<file path="config.mk">
export PLATFORM = asap7
export DESIGN_NAME = mips_mc_controller
export DESIGN_NICKNAME = d
export VERILOG_FILES = /design/src/rtl/mips_mc_pkg.sv /design/src/rtl/mips_mc_aludec.sv /design/src/rtl/mips_mc_controller.sv
export SDC_FILE = /design/constraint.sdc
export NUM_CORES = 1
export LEC_CHECK = 0
export ABC_AREA = 1
export BUFFER_PORTS_ARGS = -buffer_cell BUFx2_ASAP7_75t_R
export CORE_ASPECT_RATIO = 0.9
export CORE_MARGIN = 1
export CORE_UTILIZATION = 40
export CORNER = BC
export DETAILED_ROUTE_END_ITERATION = 7
export HOLD_SLACK_MARGIN = 10.0
export MAX_ROUTING_LAYER = M5
export PLACE_DENSITY = 0.76
export SYNTH_ARGS = -nofsm -noshare
export SYNTH_HDL_FRONTEND = slang
export SYNTH_SLANG_ARGS = --single-unit
</file>
<file path="constraint.sdc">
# times in ps, capacitances in fF
create_clock -name clk -period 220 [get_ports clk]
set_clock_uncertainty 5 [all_clocks]
set_input_delay 33 -clock clk [delete_from_list [all_inputs] [get_ports clk]]
set_output_delay 33 -clock clk [all_outputs]
set_load 2 [all_outputs]
</file>
<file path="src/rtl/mips_mc_pkg.sv">
// Shared encodings for the multicycle MIPS controller and its ALU decoder.
// Pure declarations: no latency, no flow control.
package mips_mc_pkg;

   typedef enum logic [3:0] {
      S_FETCH  = 4'd0,
      S_DECODE = 4'd1,
      S_MEMADR = 4'd2,
      S_MEMRD  = 4'd3,
      S_MEMWB  = 4'd4,
      S_MEMWR  = 4'd5,
      S_RTEXEC = 4'd6,
      S_ALUWB  = 4'd7,
      S_BRANCH = 4'd8,
      S_IEXEC  = 4'd9,
      S_IWB    = 4'd10,
      S_JUMP   = 4'd11,
      S_JR     = 4'd12
   } state_e;

   localparam logic [5:0] OP_RTYPE = 6'b000000;
   localparam logic [5:0] OP_LW    = 6'b100011;
   localparam logic [5:0] OP_SW    = 6'b101011;
   localparam logic [5:0] OP_LB    = 6'b100000;
   localparam logic [5:0] OP_SB    = 6'b101000;
   localparam logic [5:0] OP_BEQ   = 6'b000100;
   localparam logic [5:0] OP_BNE   = 6'b000101;
   localparam logic [5:0] OP_ADDI  = 6'b001000;
   localparam logic [5:0] OP_ANDI  = 6'b001100;
   localparam logic [5:0] OP_ORI   = 6'b001101;
   localparam logic [5:0] OP_LUI   = 6'b001111;
   localparam logic [5:0] OP_J     = 6'b000010;

   localparam logic [5:0] F_ADD = 6'b100000;
   localparam logic [5:0] F_SUB = 6'b100010;
   localparam logic [5:0] F_AND = 6'b100100;
   localparam logic [5:0] F_OR  = 6'b100101;
   localparam logic [5:0] F_NOR = 6'b100111;
   localparam logic [5:0] F_SLT = 6'b101010;
   localparam logic [5:0] F_JR  = 6'b001000;

   localparam logic [3:0] ALU_AND = 4'b0000;
   localparam logic [3:0] ALU_OR  = 4'b0001;
   localparam logic [3:0] ALU_ADD = 4'b0010;
   localparam logic [3:0] ALU_SUB = 4'b0110;
   localparam logic [3:0] ALU_SLT = 4'b0111;
   localparam logic [3:0] ALU_NOR = 4'b1100;
   localparam logic [3:0] ALU_LUI = 4'b1000;

   localparam logic [1:0] SRCB_B     = 2'b00;
   localparam logic [1:0] SRCB_FOUR  = 2'b01;
   localparam logic [1:0] SRCB_IMM   = 2'b10;
   localparam logic [1:0] SRCB_IMMSH = 2'b11;

   localparam logic [1:0] PCSRC_ALU    = 2'b00;
   localparam logic [1:0] PCSRC_ALUOUT = 2'b01;
   localparam logic [1:0] PCSRC_JUMP   = 2'b10;
   localparam logic [1:0] PCSRC_REGA   = 2'b11;

   typedef struct packed {
      logic       mem_req;
      logic       memwrite;
      logic       bytemode;
      logic       iord;
      logic       irwrite;
      logic       pcen;
      logic [1:0] pcsrc;
      logic       alusrca;
      logic [1:0] alusrcb;
      logic       zeroextend;
      logic       disablera1;
      logic       regdst;
      logic       memtoreg;
      logic       regwrite;
      logic       retire;
      logic       illegal;
   } ctrl_t;

   function automatic logic is_alu_funct(input logic [5:0] f);
      return (f == F_ADD) || (f == F_SUB) || (f == F_AND) ||
             (f == F_OR)  || (f == F_NOR) || (f == F_SLT);
   endfunction

   function automatic logic is_byte_op(input logic [5:0] o);
      return (o == OP_LB) || (o == OP_SB);
   endfunction

endpackage

</file>
<file path="src/rtl/mips_mc_aludec.sv">
// Combinational op/funct -> 4-bit alucontrol decode; zero latency, no flow control.
// Unlisted R-type functs and non-ALU opcodes fall back to ADD.
module mips_mc_aludec
   import mips_mc_pkg::*;
(
   input  logic [5:0] op_i,
   input  logic [5:0] funct_i,
   output logic [3:0] alucontrol_o
);

   always_comb begin
      alucontrol_o = ALU_ADD;
      case (op_i)
         OP_RTYPE: begin
            case (funct_i)
               F_SUB:   alucontrol_o = ALU_SUB;
               F_AND:   alucontrol_o = ALU_AND;
               F_OR:    alucontrol_o = ALU_OR;
               F_NOR:   alucontrol_o = ALU_NOR;
               F_SLT:   alucontrol_o = ALU_SLT;
               default: alucontrol_o = ALU_ADD;
            endcase
         end
         OP_ANDI:        alucontrol_o = ALU_AND;
         OP_ORI:         alucontrol_o = ALU_OR;
         OP_LUI:         alucontrol_o = ALU_LUI;
         OP_BEQ, OP_BNE: alucontrol_o = ALU_SUB;
         default:        alucontrol_o = ALU_ADD;
      endcase
   end

endmodule

</file>
<file path="src/rtl/mips_mc_controller.sv">
// Multicycle MIPS control FSM sharing one memory port; 2-5 cycles per instruction at zero wait.
// Memory states hold while mem_ready is low; reset forces every output to 0 immediately.
module mips_mc_controller
   import mips_mc_pkg::*;
#(
   parameter int USE_MEM_READY = 1,
   parameter int ALUCTRL_W     = 4
) (
   input  logic                 clk,
   input  logic                 reset,
   input  logic [5:0]           op,
   input  logic [5:0]           funct,
   input  logic                 zero,
   input  logic                 mem_ready,
   output logic                 mem_req,
   output logic                 memwrite,
   output logic                 bytemode,
   output logic                 iord,
   output logic                 irwrite,
   output logic                 pcen,
   output logic [1:0]           pcsrc,
   output logic                 alusrca,
   output logic [1:0]           alusrcb,
   output logic                 zeroextend,
   output logic                 disableRA1,
   output logic                 regdst,
   output logic                 memtoreg,
   output logic                 regwrite,
   output logic [ALUCTRL_W-1:0] alucontrol,
   output logic [3:0]           state,
   output logic                 retire,
   output logic                 illegal
);

   state_e     state_q, state_d;
   ctrl_t      ctrl, ctrl_out;
   logic [3:0] alu_sel, alu_dec;
   logic       rdy;
   logic       byte_op;

   assign rdy     = (USE_MEM_READY != 0) ? mem_ready : 1'b1;
   assign byte_op = is_byte_op(op);

   mips_mc_aludec u_aludec (
      .op_i         (op),
      .funct_i      (funct),
      .alucontrol_o (alu_dec)
   );

   always_ff @(posedge clk or posedge reset) begin
      if (reset) state_q <= S_FETCH;
      else       state_q <= state_d;
   end

   always_comb begin
      state_d = state_q;
      ctrl    = '0;
      alu_sel = ALU_AND;
      case (state_q)
         S_FETCH: begin
            ctrl.mem_req = 1'b1;
            ctrl.alusrcb = SRCB_FOUR;
            alu_sel      = ALU_ADD;
            ctrl.irwrite = rdy;
            ctrl.pcen    = rdy;
            if (rdy) state_d = S_DECODE;
         end
         S_DECODE: begin
            ctrl.alusrcb = SRCB_IMMSH;
            alu_sel      = ALU_ADD;
            state_d      = S_FETCH;
            case (op)
               OP_LW, OP_SW, OP_LB, OP_SB:       state_d = S_MEMADR;
               OP_BEQ, OP_BNE:                   state_d = S_BRANCH;
               OP_ADDI, OP_ANDI, OP_ORI, OP_LUI: state_d = S_IEXEC;
               OP_J:                             state_d = S_JUMP;
               OP_RTYPE: begin
                  if (funct == F_JR)           state_d = S_JR;
                  else if (is_alu_funct(funct)) state_d = S_RTEXEC;
                  else                          ctrl.illegal = 1'b1;
               end
               default: ctrl.illegal = 1'b1;
            endcase
         end
         S_MEMADR: begin
            ctrl.alusrca  = 1'b1;
            ctrl.alusrcb  = SRCB_IMM;
            ctrl.bytemode = byte_op;
            alu_sel       = ALU_ADD;
            state_d       = ((op == OP_LW) || (op == OP_LB)) ? S_MEMRD : S_MEMWR;
         end
         S_MEMRD: begin
            ctrl.mem_req  = 1'b1;
            ctrl.iord     = 1'b1;
            ctrl.bytemode = byte_op;
            if (rdy) state_d = S_MEMWB;
         end
         S_MEMWB: begin
            ctrl.regwrite = 1'b1;
            ctrl.memtoreg = 1'b1;
            ctrl.bytemode = byte_op;
            ctrl.retire   = 1'b1;
            state_d       = S_FETCH;
         end
         S_MEMWR: begin
            ctrl.mem_req  = 1'b1;
            ctrl.memwrite = 1'b1;
            ctrl.iord     = 1'b1;
            ctrl.bytemode = byte_op;
            ctrl.retire   = rdy;
            if (rdy) state_d = S_FETCH;
         end
         // alucontrol stays on the decoded op through writeback so the result path is stable.
         S_RTEXEC: begin
            ctrl.alusrca = 1'b1;
            ctrl.alusrcb = SRCB_B;
            alu_sel      = alu_dec;
            state_d      = S_ALUWB;
         end
         S_ALUWB: begin
            ctrl.regwrite = 1'b1;
            ctrl.regdst   = 1'b1;
            ctrl.retire   = 1'b1;
            alu_sel       = alu_dec;
            state_d       = S_FETCH;
         end
         S_BRANCH: begin
            ctrl.alusrca = 1'b1;
            ctrl.alusrcb = SRCB_B;
            ctrl.pcsrc   = PCSRC_ALUOUT;
            ctrl.pcen    = (op == OP_BNE) ? ~zero : zero;
            ctrl.retire  = 1'b1;
            alu_sel      = ALU_SUB;
            state_d      = S_FETCH;
         end
         S_IEXEC: begin
            ctrl.alusrca    = 1'b1;
            ctrl.alusrcb    = SRCB_IMM;
            ctrl.zeroextend = (op == OP_ANDI) || (op == OP_ORI);
            ctrl.disablera1 = (op == OP_LUI);
            alu_sel         = alu_dec;
            state_d         = S_IWB;
         end
         S_IWB: begin
            ctrl.regwrite   = 1'b1;
            ctrl.retire     = 1'b1;
            ctrl.zeroextend = (op == OP_ANDI) || (op == OP_ORI);
            ctrl.disablera1 = (op == OP_LUI);
            alu_sel         = alu_dec;
            state_d         = S_FETCH;
         end
         S_JUMP: begin
            ctrl.pcsrc  = PCSRC_JUMP;
            ctrl.pcen   = 1'b1;
            ctrl.retire = 1'b1;
            state_d     = S_FETCH;
         end
         S_JR: begin
            ctrl.pcsrc  = PCSRC_REGA;
            ctrl.pcen   = 1'b1;
            ctrl.retire = 1'b1;
            state_d     = S_FETCH;
         end
         default: state_d = S_FETCH;
      endcase
   end

   // Gating on reset itself aborts an in-flight access in the same cycle reset rises.
   assign ctrl_out   = reset ? '0 : ctrl;
   assign alucontrol = reset ? '0 : ALUCTRL_W'(alu_sel);
   assign state      = state_q;
   assign mem_req    = ctrl_out.mem_req;
   assign memwrite   = ctrl_out.memwrite;
   assign bytemode   = ctrl_out.bytemode;
   assign iord       = ctrl_out.iord;
   assign irwrite    = ctrl_out.irwrite;
   assign pcen       = ctrl_out.pcen;
   assign pcsrc      = ctrl_out.pcsrc;
   assign alusrca    = ctrl_out.alusrca;
   assign alusrcb    = ctrl_out.alusrcb;
   assign zeroextend = ctrl_out.zeroextend;
   assign disableRA1 = ctrl_out.disablera1;
   assign regdst     = ctrl_out.regdst;
   assign memtoreg   = ctrl_out.memtoreg;
   assign regwrite   = ctrl_out.regwrite;
   assign retire     = ctrl_out.retire;
   assign illegal    = ctrl_out.illegal;

endmodule

</file>
### Word level (Yosys, flattened, before mapping)

Cells that the tools add are included.

| storage, ports and cells | value |
|---|---|
| flip-flop bits (word level) | 4 |
| output and inout port bits | 26 |
| logic and storage cells | 93 |

| cells by class | value |
|---|---|
| equality and inequality tests | 33 |
| multiplexer cells | 32 |
| bitwise logic cells | 1 |
| reductions and logical operators | 26 |

Operator list:

| kind | number |
|---|---|
| equality test 6 bit (second input constant) | 10 |
| one-hot mux 4 bit (5 select lines) | 3 |
| equality test 6 x 4 -> 1 bit (second input constant) | 5 |
| one-hot mux 4 bit (7 select lines) | 1 |
| equality test 4 bit (second input constant) | 5 |
| two-way mux 4 bit | 5 |
| OR reduction 4 bit | 5 |
| two-way mux 18 bit | 1 |
| equality test 4 x 3 -> 1 bit (second input constant) | 4 |
| two-way mux 1 bit | 13 |
| equality test 6 x 3 -> 1 bit (second input constant) | 2 |
| one-hot mux 2 bit (3 select lines) | 2 |
| one-hot mux 4 bit (3 select lines) | 1 |
| OR reduction 11 bit | 1 |
| OR reduction 2 bit | 5 |
| OR reduction 3 bit | 3 |
| equality test 4 x 2 -> 1 bit (second input constant) | 2 |
| logical OR 1 bit | 8 |
| equality test 6 x 2 -> 1 bit (second input constant) | 1 |
| logical NOT 6 bit | 1 |
| two-way mux 3 bit | 2 |
| != test 2 bit (second input constant) | 3 |
| OR reduction 6 bit | 1 |
| equality test 4 x 1 -> 1 bit (second input constant) | 1 |
| other kinds (6) | 7 |

### Logic depth before layout (Yosys ltp)

Gate-level depths: netlist of the first run.

| logic depth | value |
|---|---|
| depth after elaboration | 11 |
| gate-level depth with buffers | 9 |
| gate-level depth less buffers | 8 |

### Hierarchy

A second synthesis of the first run with hierarchy kept.

| unflattened totals | value |
|---|---|
| cells, all modules | 186 |
| area, all modules | 19.975 um^2 |

Modules (own cells, without submodules):

| module | instances | cells an instance | area an instance (um^2) |
|---|---|---|---|
| mips_mc_controller | 1 | 147 | 15.513 |
| mips_mc_aludec | 1 | 39 | 4.461 |

### Least setup slack after synthesis of the first run

OpenSTA, ideal clock, no wires.

| timing path | value |
|---|---|
| kind | flip-flop to output port |
| start | register state_q[3] (netlist: state[3]) |
| end | output port alucontrol[0] |
| arrival time | 167.1 ps |
| required time | 182.0 ps |
| slack | 14.9 ps |
| cell stages (with the launch flop) | 9 |
| buffers on the path | 0 |
| cells stage by stage | DFFASRHQNx1 INVx4 NOR2x2 AND2x4 NOR2x2 NAND2x2 AND2x4 NAND2x2 NOR2x2 |

| between the ends | value |
|---|---|
| cells in the longest elaborated chain, start to end | 4 |

RTL lines:

| element | RTL line | source |
|---|---|---|
| from (decl) | mips_mc_controller.sv:35 | `state_e state_q, state_d;` |
| from (signal assigned) | mips_mc_controller.sv:52 | `else state_q <= state_d;` |
| equality test 4 x 3 -> 1 bit (tied with other cells) | mips_mc_controller.sv:59 | `case (state_q)` |
| OR reduction 4 bit (no source line) / OR reduction 3 bit (equally long branches) | - |  |
| one-hot mux 4 bit (3 select lines) * | mips_mc_controller.sv:59 |  |
| two-way mux 4 bit * | mips_mc_controller.sv:170 | `assign alucontrol = reset ? '0 : ALUCTRL_W'(alu_sel);` |
| to (decl) | mips_mc_controller.sv:29 | `output logic [ALUCTRL_W-1:0] alucontrol,` |

Mark *: on every way between the ends. The rest lies on a longest branch, timed or not.

### Final worst setup path of the first run

Same ends and word-level chain as after synthesis.

==> results of run 1 <==
[cell usage in the layout (no fill, tap or decap), drive strengths merged, types with 2 or more instances in the layout]
cell type,n
AOI21,11
OAI21,9
AO21,4
TIEHI,4
NAND2,25
NOR2,32
BUF,67
OA21,6
NOR3,2
NAND3,4
AND2,17
DFFASRHQN,4
INV,28
OR4,3
AND3,17
[timing repair]
action                     CTS  global route
pin swaps                    5            12
setup buffers                7             5
resized for setup            7             6
setup endpoints to repair   10            17
[metrics by stage]
| step | cell area (µm²) | TNS, ps | hold WS, ps |
|---|---|---|---|
| 3_3_place_gp | 22.7 | 0 | 49.0 |
| 5_1_grt | 24.6 | -87.5 | 26.0 |
| 6_report | 24.6 | -38.6 | 25.7 |
| 4_1_cts | 23.8 | -48.3 | 24.4 |
| 2_1_floorplan | 18.2 | 0 | 45.9 |
| 3_5_place_dp | 22.7 | 0 | 49.2 |
[path summary, 6_finish.rpt]
path | depth (start not counted) | to
setup reg to reg | 9 | state[2]$_DFFE_PP0P_
hold reg to reg | 4 | state[1]$_DFFE_PP0P_
setup / recovery | 9 | alucontrol[0]
min in group clk | 5 | state[3]$_DFFE_PP0P_
hold / removal | 2 | state[3]$_DFFE_PP0P_
max in group asynchronous | 2 | state[0]$_DFFE_PP0P_
[logic make-up (layout without fill, tap and decap cells)]
group                  count (synthesis)  count (layout)
AND/OR/NAND/NOR                      101             101
buffers and inverters                 35              95
AO/OA/AOI/OAI                         34              34
flip-flops                             4               4
other                                  1               4
[power by group]
group / internal, µW / switching (µW)
Sequential: 39.3 / 9.44
Combinational: 220 / 255
Clock: 17.9 / 10.1
[area by class of cell]
| cell class | instances | share of cell area |
|---|---|---|
| Inverter | 28 | 0.0600 |
| Tap cell | 46 | 0.0546 |
| Tie cell | 4 | 0.00713 |
| Timing Repair Buffer | 64 | 0.212 |
| Clock buffer | 3 | 0.00891 |
| Multi-Input combinational cell | 135 | 0.596 |
| Sequential cell | 4 | 0.0618 |
[metal layers]
metal	routed length, µm	global-route usage	up-vias
M1	-	-	679
M2	158	0.157	792
M7	0	-	-
M3	184	0.128	92
M4	36	0.0118	12
M5	10	0.0163	0
M6	0	-	0
==> metrics.txt, run 1 <==
f_max 4350 MHz; drt wl/cell 1.37 µm; Tightest Pin Transition 56.1 ps; GR Util All Layers 0.0842; Crit path max-delay family simple AND/OR/NAND/NOR gates; core footprint 43.6 µm²; CP Class flip-flop to output port; Synth Flop Type DFFASRHQNx1; Final Cycle Share 1.05; post-synth top area share 0.116; most frequent cells after synthesis NOR2x1 (24), INVx1 (22), NAND2x1 (21); Final HPWL DP 327 µm; share of layout cells above drive strength 1 0.483; leading area contributor after synthesis NOR2x1; Seq/Total Area, Yosys 0.0839; highest-delay cell along the critical path DFFASRHQNx1; # rows 23; Leak 0.0168 µW; Max VDD drop 4.60 mV; total power 552 µW; Adder-Cell Fraction of Synth Area 0; Vias/cell 5.55; TritonCTS clock tree built; 1st-pass router iterations 2; simple logic cell fraction of the synthesized area 0.571; pwr dens 22500 mW/mm²; Hold WC Path Type primary input to asynchronous set/reset pin; Nets 256; # fillers 256; clock sinks 4; Crit. End Element output port; H-tree depth 1; insertion delay of the later-clocked pin in the worst-skew pair 25 ps; Bufs and invs on worst path 2; first-pass GRT wire length 631 µm; die area 76.1 µm²; Ant. Diodes 0; hold_buf cts 0; vias in the first global route 1469; crit path DAT 192 ps; DRC violations left 0; Vias 1575; Max-Cap Viols 0; DRT iter0 DRCs 2; Placer Congestion 0.558; CP Cell Sequence INVx4, NOR2x2, AND2x4, NOR2x2, NAND2x2, AND2x4, NAND2x2, NOR2x2, BUFx3; fin util 0.563; Final Hold Vio Count 0; CP Launch Point state[3]$_DFFE_PP0P_; area of the mapped netlist 18.1 µm²; top post-synthesis cells by area NOR2x1 (12%), NAND2x1 (10%), DFFASRHQNx1 (8.4%); failing checks negative setup slack; Inserted Clock Buffers 3; pin count of the biggest net entering global routing 21; multi-input logic area 14.6 µm²; Worst-path clk slew 7 ps; grt total ovfl 0; r2r setup slk 31 ps; setup slack after placement 4.45 ps; slowest stage delay, CP 56 ps; port bufs 41; crit-path max FO 3; max reg flops 4; area delta synth->final 35.9%; Non-Filler Instances 284; yosys warns 1; Slew Viols, Final 0; Relative slew margins 0.825; DIE WIDTH 9.08 µm; Syn Area/Cell 0.103 µm²; Tmin final 230 ps; combinational family with the most area after synthesis simple AND/OR/NAND/NOR gates; RR Startpoint state[0]$_DFFE_PP0P_; placed cells 269; Initial Utilization 0.414; Distinct cells, synth 31; register area 1.52 µm²; status finished, violations left; Startpoint Class flip-flop; xor and xnor area share after synthesis 0; drt total wl 390 µm; Compound-Gate Fraction of Synth Area 0.216; Die H 8.38 µm; final setup vio count 7; final setup slack of the worst path -9.96 ps; most common cell in the netlist NOR2x1; RSZ-0062 raised after global routing true; deepest clock path buffer count 2; Clock Tree Root BUFx2; synthesized flop and latch total 4; Gate Count Post-Synth 175; Async S/R FF share, synth 1.00; cell repeated most along the worst path NOR2x2; remaining antenna violation count after routing 0; Required @ worst endpoint 182 ps; num ports 42
No activity file was read; power rests on OpenSTA's default activity.
==> run 2, diff against run 1 <==
Settings changed: SETUP_SLACK_MARGIN set to 40.0.
==> run 2 against run 1 <==
The run still ends with negative setup slack unresolved. Critical path depth rose by 1. Sequential share of layout area fell by 0.094 points. Non-clock buffer count rose by 1. Cell count rose by 0.35%. Critical path type unchanged. Critical endpoint unchanged. Largest cell class unchanged.
==> metrics.txt, run 2 (synthesis gave the netlist of run 1 again) <==
sw frac 0.479 (was 0.498); port bufs 41 (unchanged); # fillers 240 (was 256); Worst-path clk slew 7 ps (about the same); Relative slew margins 0.879 (was 0.825); Hold WC Path Type primary input to flip-flop (was primary input to asynchronous set/reset pin); fin area 24.9 µm² (was 24.6 µm²); Leak 0.0172 µW (was 0.0168 µW); f_max 4360 MHz (was 4350 MHz); final setup vio count 15 (was 7); insertion delay of the later-clocked pin in the worst-skew pair 25 ps (about the same); pin count of the biggest net entering global routing 13 (was 21); pwr dens 23500 mW/mm² (was 22500 mW/mm²); internal power 305 µW (was 277 µW); core footprint 43.6 µm² (unchanged); Non-Filler Instances 285 (was 284); Clk pwr share 0.048 (was 0.051); Die H 8.38 µm (unchanged); num ports 42 (unchanged); CP Cell Sequence BUFx3, INVx8, NOR2x2, AND2x4, NOR2x2, NAND2x2, AND2x4, NAND2x2, NOR2x2, BUFx3 (was INVx4, NOR2x2, AND2x4, NOR2x2, NAND2x2, AND2x4, NAND2x2, NOR2x2, BUFx3); Max-Cap Viols 0 (unchanged); hold path depth 5; cell repeated most along the worst path NOR2x2 (unchanged); highest-count cells in the layout ignoring fill and taps BUFx2 (35), BUFx3 (24), NOR2x1 (23), INVx1 (22), NAND2x1 (20) (was BUFx2 (38), BUFx3 (27), NOR2x1 (23), INVx1 (22), NAND2x1 (19)); Initial Utilization 0.414 (unchanged); Placed Area 22.7 µm² (unchanged); Final HPWL DP 329 µm (was 327 µm); Tmin final 230 ps (about the same); GR Util All Layers 0.0861 (was 0.0842); total power 585 µW (was 552 µW); status finished, violations left (unchanged); Inserted Clock Buffers 3 (unchanged); failing checks negative setup slack (unchanged); max reg flops 4 (unchanged); Tightest Pin Transition 38.8 ps (was 56.1 ps); drt total wl 396 µm (was 390 µm); Final Cycle Share 1.04 (was 1.05); Vias 1585 (was 1575); leading cell type in the layout, fill and taps excluded BUFx2 (unchanged); Max VDD drop 6.75 mV (was 4.60 mV); grt total ovfl 0 (unchanged); switching power 280 µW (was 275 µW); Startpoint Class flip-flop (unchanged); combinational share of power 0.871 (was 0.861); slowest stage delay, CP 44 ps (was 56 ps); # rows 23 (unchanged); TritonCTS clock tree built (unchanged); 1st-pass router iterations 4 (was 2); Bufs and invs on worst path 3 (was 2); RSZ-0062 raised after global routing true (unchanged); DRT iter0 DRCs 3 (was 2); area delta synth->final 38.0% (was 35.9%); Crit. End Element output port (unchanged); r2r setup slk 18 ps (was 31 ps); DRC violations left 0 (unchanged); worst r2r dst state[1]$_DFFE_PP0P_ (was state[2]$_DFFE_PP0P_); crit-path max FO 2 (was 3); highest-delay cell along the critical path DFFASRHQNx1 (unchanged); share of layout cells above drive strength 1 0.481 (was 0.483); CP Class flip-flop to output port (unchanged); final setup slack of the worst path -9.60 ps (was -9.96 ps); H-tree depth 1 (unchanged); cell count of the worst reg-to-reg path 9 (unchanged); Required @ worst endpoint 182 ps (about the same); remaining antenna violation count after routing 0 (unchanged); vias in the first global route 1568 (was 1469); placed cells 269 (unchanged); setup slack after placement 4.97 ps (was 4.45 ps); Final Hold Vio Count 0 (unchanged); Clock Tree Root BUFx2 (unchanged); RR Startpoint state[2]$_DFFE_PP0P_ (was state[0]$_DFFE_PP0P_); Nets 257 (was 256); Flop pwr share 0.081 (was 0.088); hold path endpoint state[3]$_DFFE_PP0P_; clock sinks 4 (unchanged); DIE WIDTH 9.08 µm (unchanged); hold_buf cts 0 (unchanged); Ant. Diodes 0 (unchanged); Slew Viols, Final 0 (unchanged); first-pass GRT wire length 646 µm (was 631 µm); deepest clock path buffer count 2 (unchanged); Placer Congestion 0.558 (about the same); Crit path max-delay family simple AND/OR/NAND/NOR gates (unchanged); die area 76.1 µm² (unchanged); Vias/cell 5.56 (was 5.55); drt wl/cell 1.39 µm (was 1.37 µm); crit path DAT 192 ps (about the same); Hold Startpoint funct[5]
[run 2: cell types whose count changed in the layout (fill, tap and decap cells not counted), sizes merged]
cell / previous run / this run
BUF: 67 / 68
[run 2: layout make-up]
type                       instances  area (µm²)  area share
sequential                         4        1.52      0.0608
multi-input combinational        135        14.4       0.580
tap                               46        1.34      0.0538
inverter                          28        1.49      0.0596
clock buffer                       3       0.219     0.00877
tie                                4       0.175     0.00702
timing repair buffer              65        5.74       0.230
[run 2: tightest hold or removal path, cell delays in order]
cell and delay [ps]:
BUFx2 11, OR4x1 15, OAI21x1 8, AOI21x1 8, NAND2x1 5
[run 2: metrics by stage]
| stage | util | hold WS [ps] | setup TNS, ps |
|---|---|---|---|
| 2_1_floorplan | - | 45.9 | 0 |
| 3_3_place_gp | 0.521 | 59.0 | 0 |
| 3_5_place_dp | 0.521 | 60.8 | 0 |
| 4_1_cts | 0.562 | 41.2 | -56.0 |
| 5_1_grt | 0.572 | 42.3 | -153 |
| 6_report | 0.572 | 41.2 | -77.7 |
[run 2: layer usage]
| metal | up-vias | wire length (µm) | global-route usage |
|---|---|---|---|
| M7 | - | 0 | - |
| M5 | 0 | 13 | 0.0198 |
| M3 | 78 | 188 | 0.137 |
| M6 | 0 | 0 | - |
| M4 | 15 | 31 | 0.0112 |
| M1 | 681 | - | - |
| M2 | 811 | 163 | 0.150 |
[run 2: worst max-delay path by stage]
stage                     slack (ps)  cells past startpoint            end                 start
after floorplan                   16                      8  alucontrol[0]  state[2]$_DFFE_PP0P_
after global placement             7                      9  alucontrol[0]  state[2]$_DFFE_PP0P_
after detailed placement           5                      9  alucontrol[0]  state[2]$_DFFE_PP0P_
after CTS                        -10                     10  alucontrol[0]  state[1]$_DFFE_PP0P_
after global routing             -16                     10  alucontrol[0]  state[1]$_DFFE_PP0P_
final                            -10                     10  alucontrol[0]  state[1]$_DFFE_PP0P_
[run 2: repair_timing]
item                                    CTS  global route
cloned                                    0             0
endpoints found under the setup margin   25            26
setup buffers                            10             3
resized for setup                        16             3
pin swaps                                 6             5
[run 2: power groups by stage]
stage                     Sequential (µW)  Combinational [µW]  Clock (µW)
after floorplan                      52.1                 323           0
after global placement               51.5                 406           0
after detailed placement             51.8                 408           0
after CTS                            47.4                 485        28.6
after global routing                 47.8                 528        29.8
final                                47.3                 509        28.3
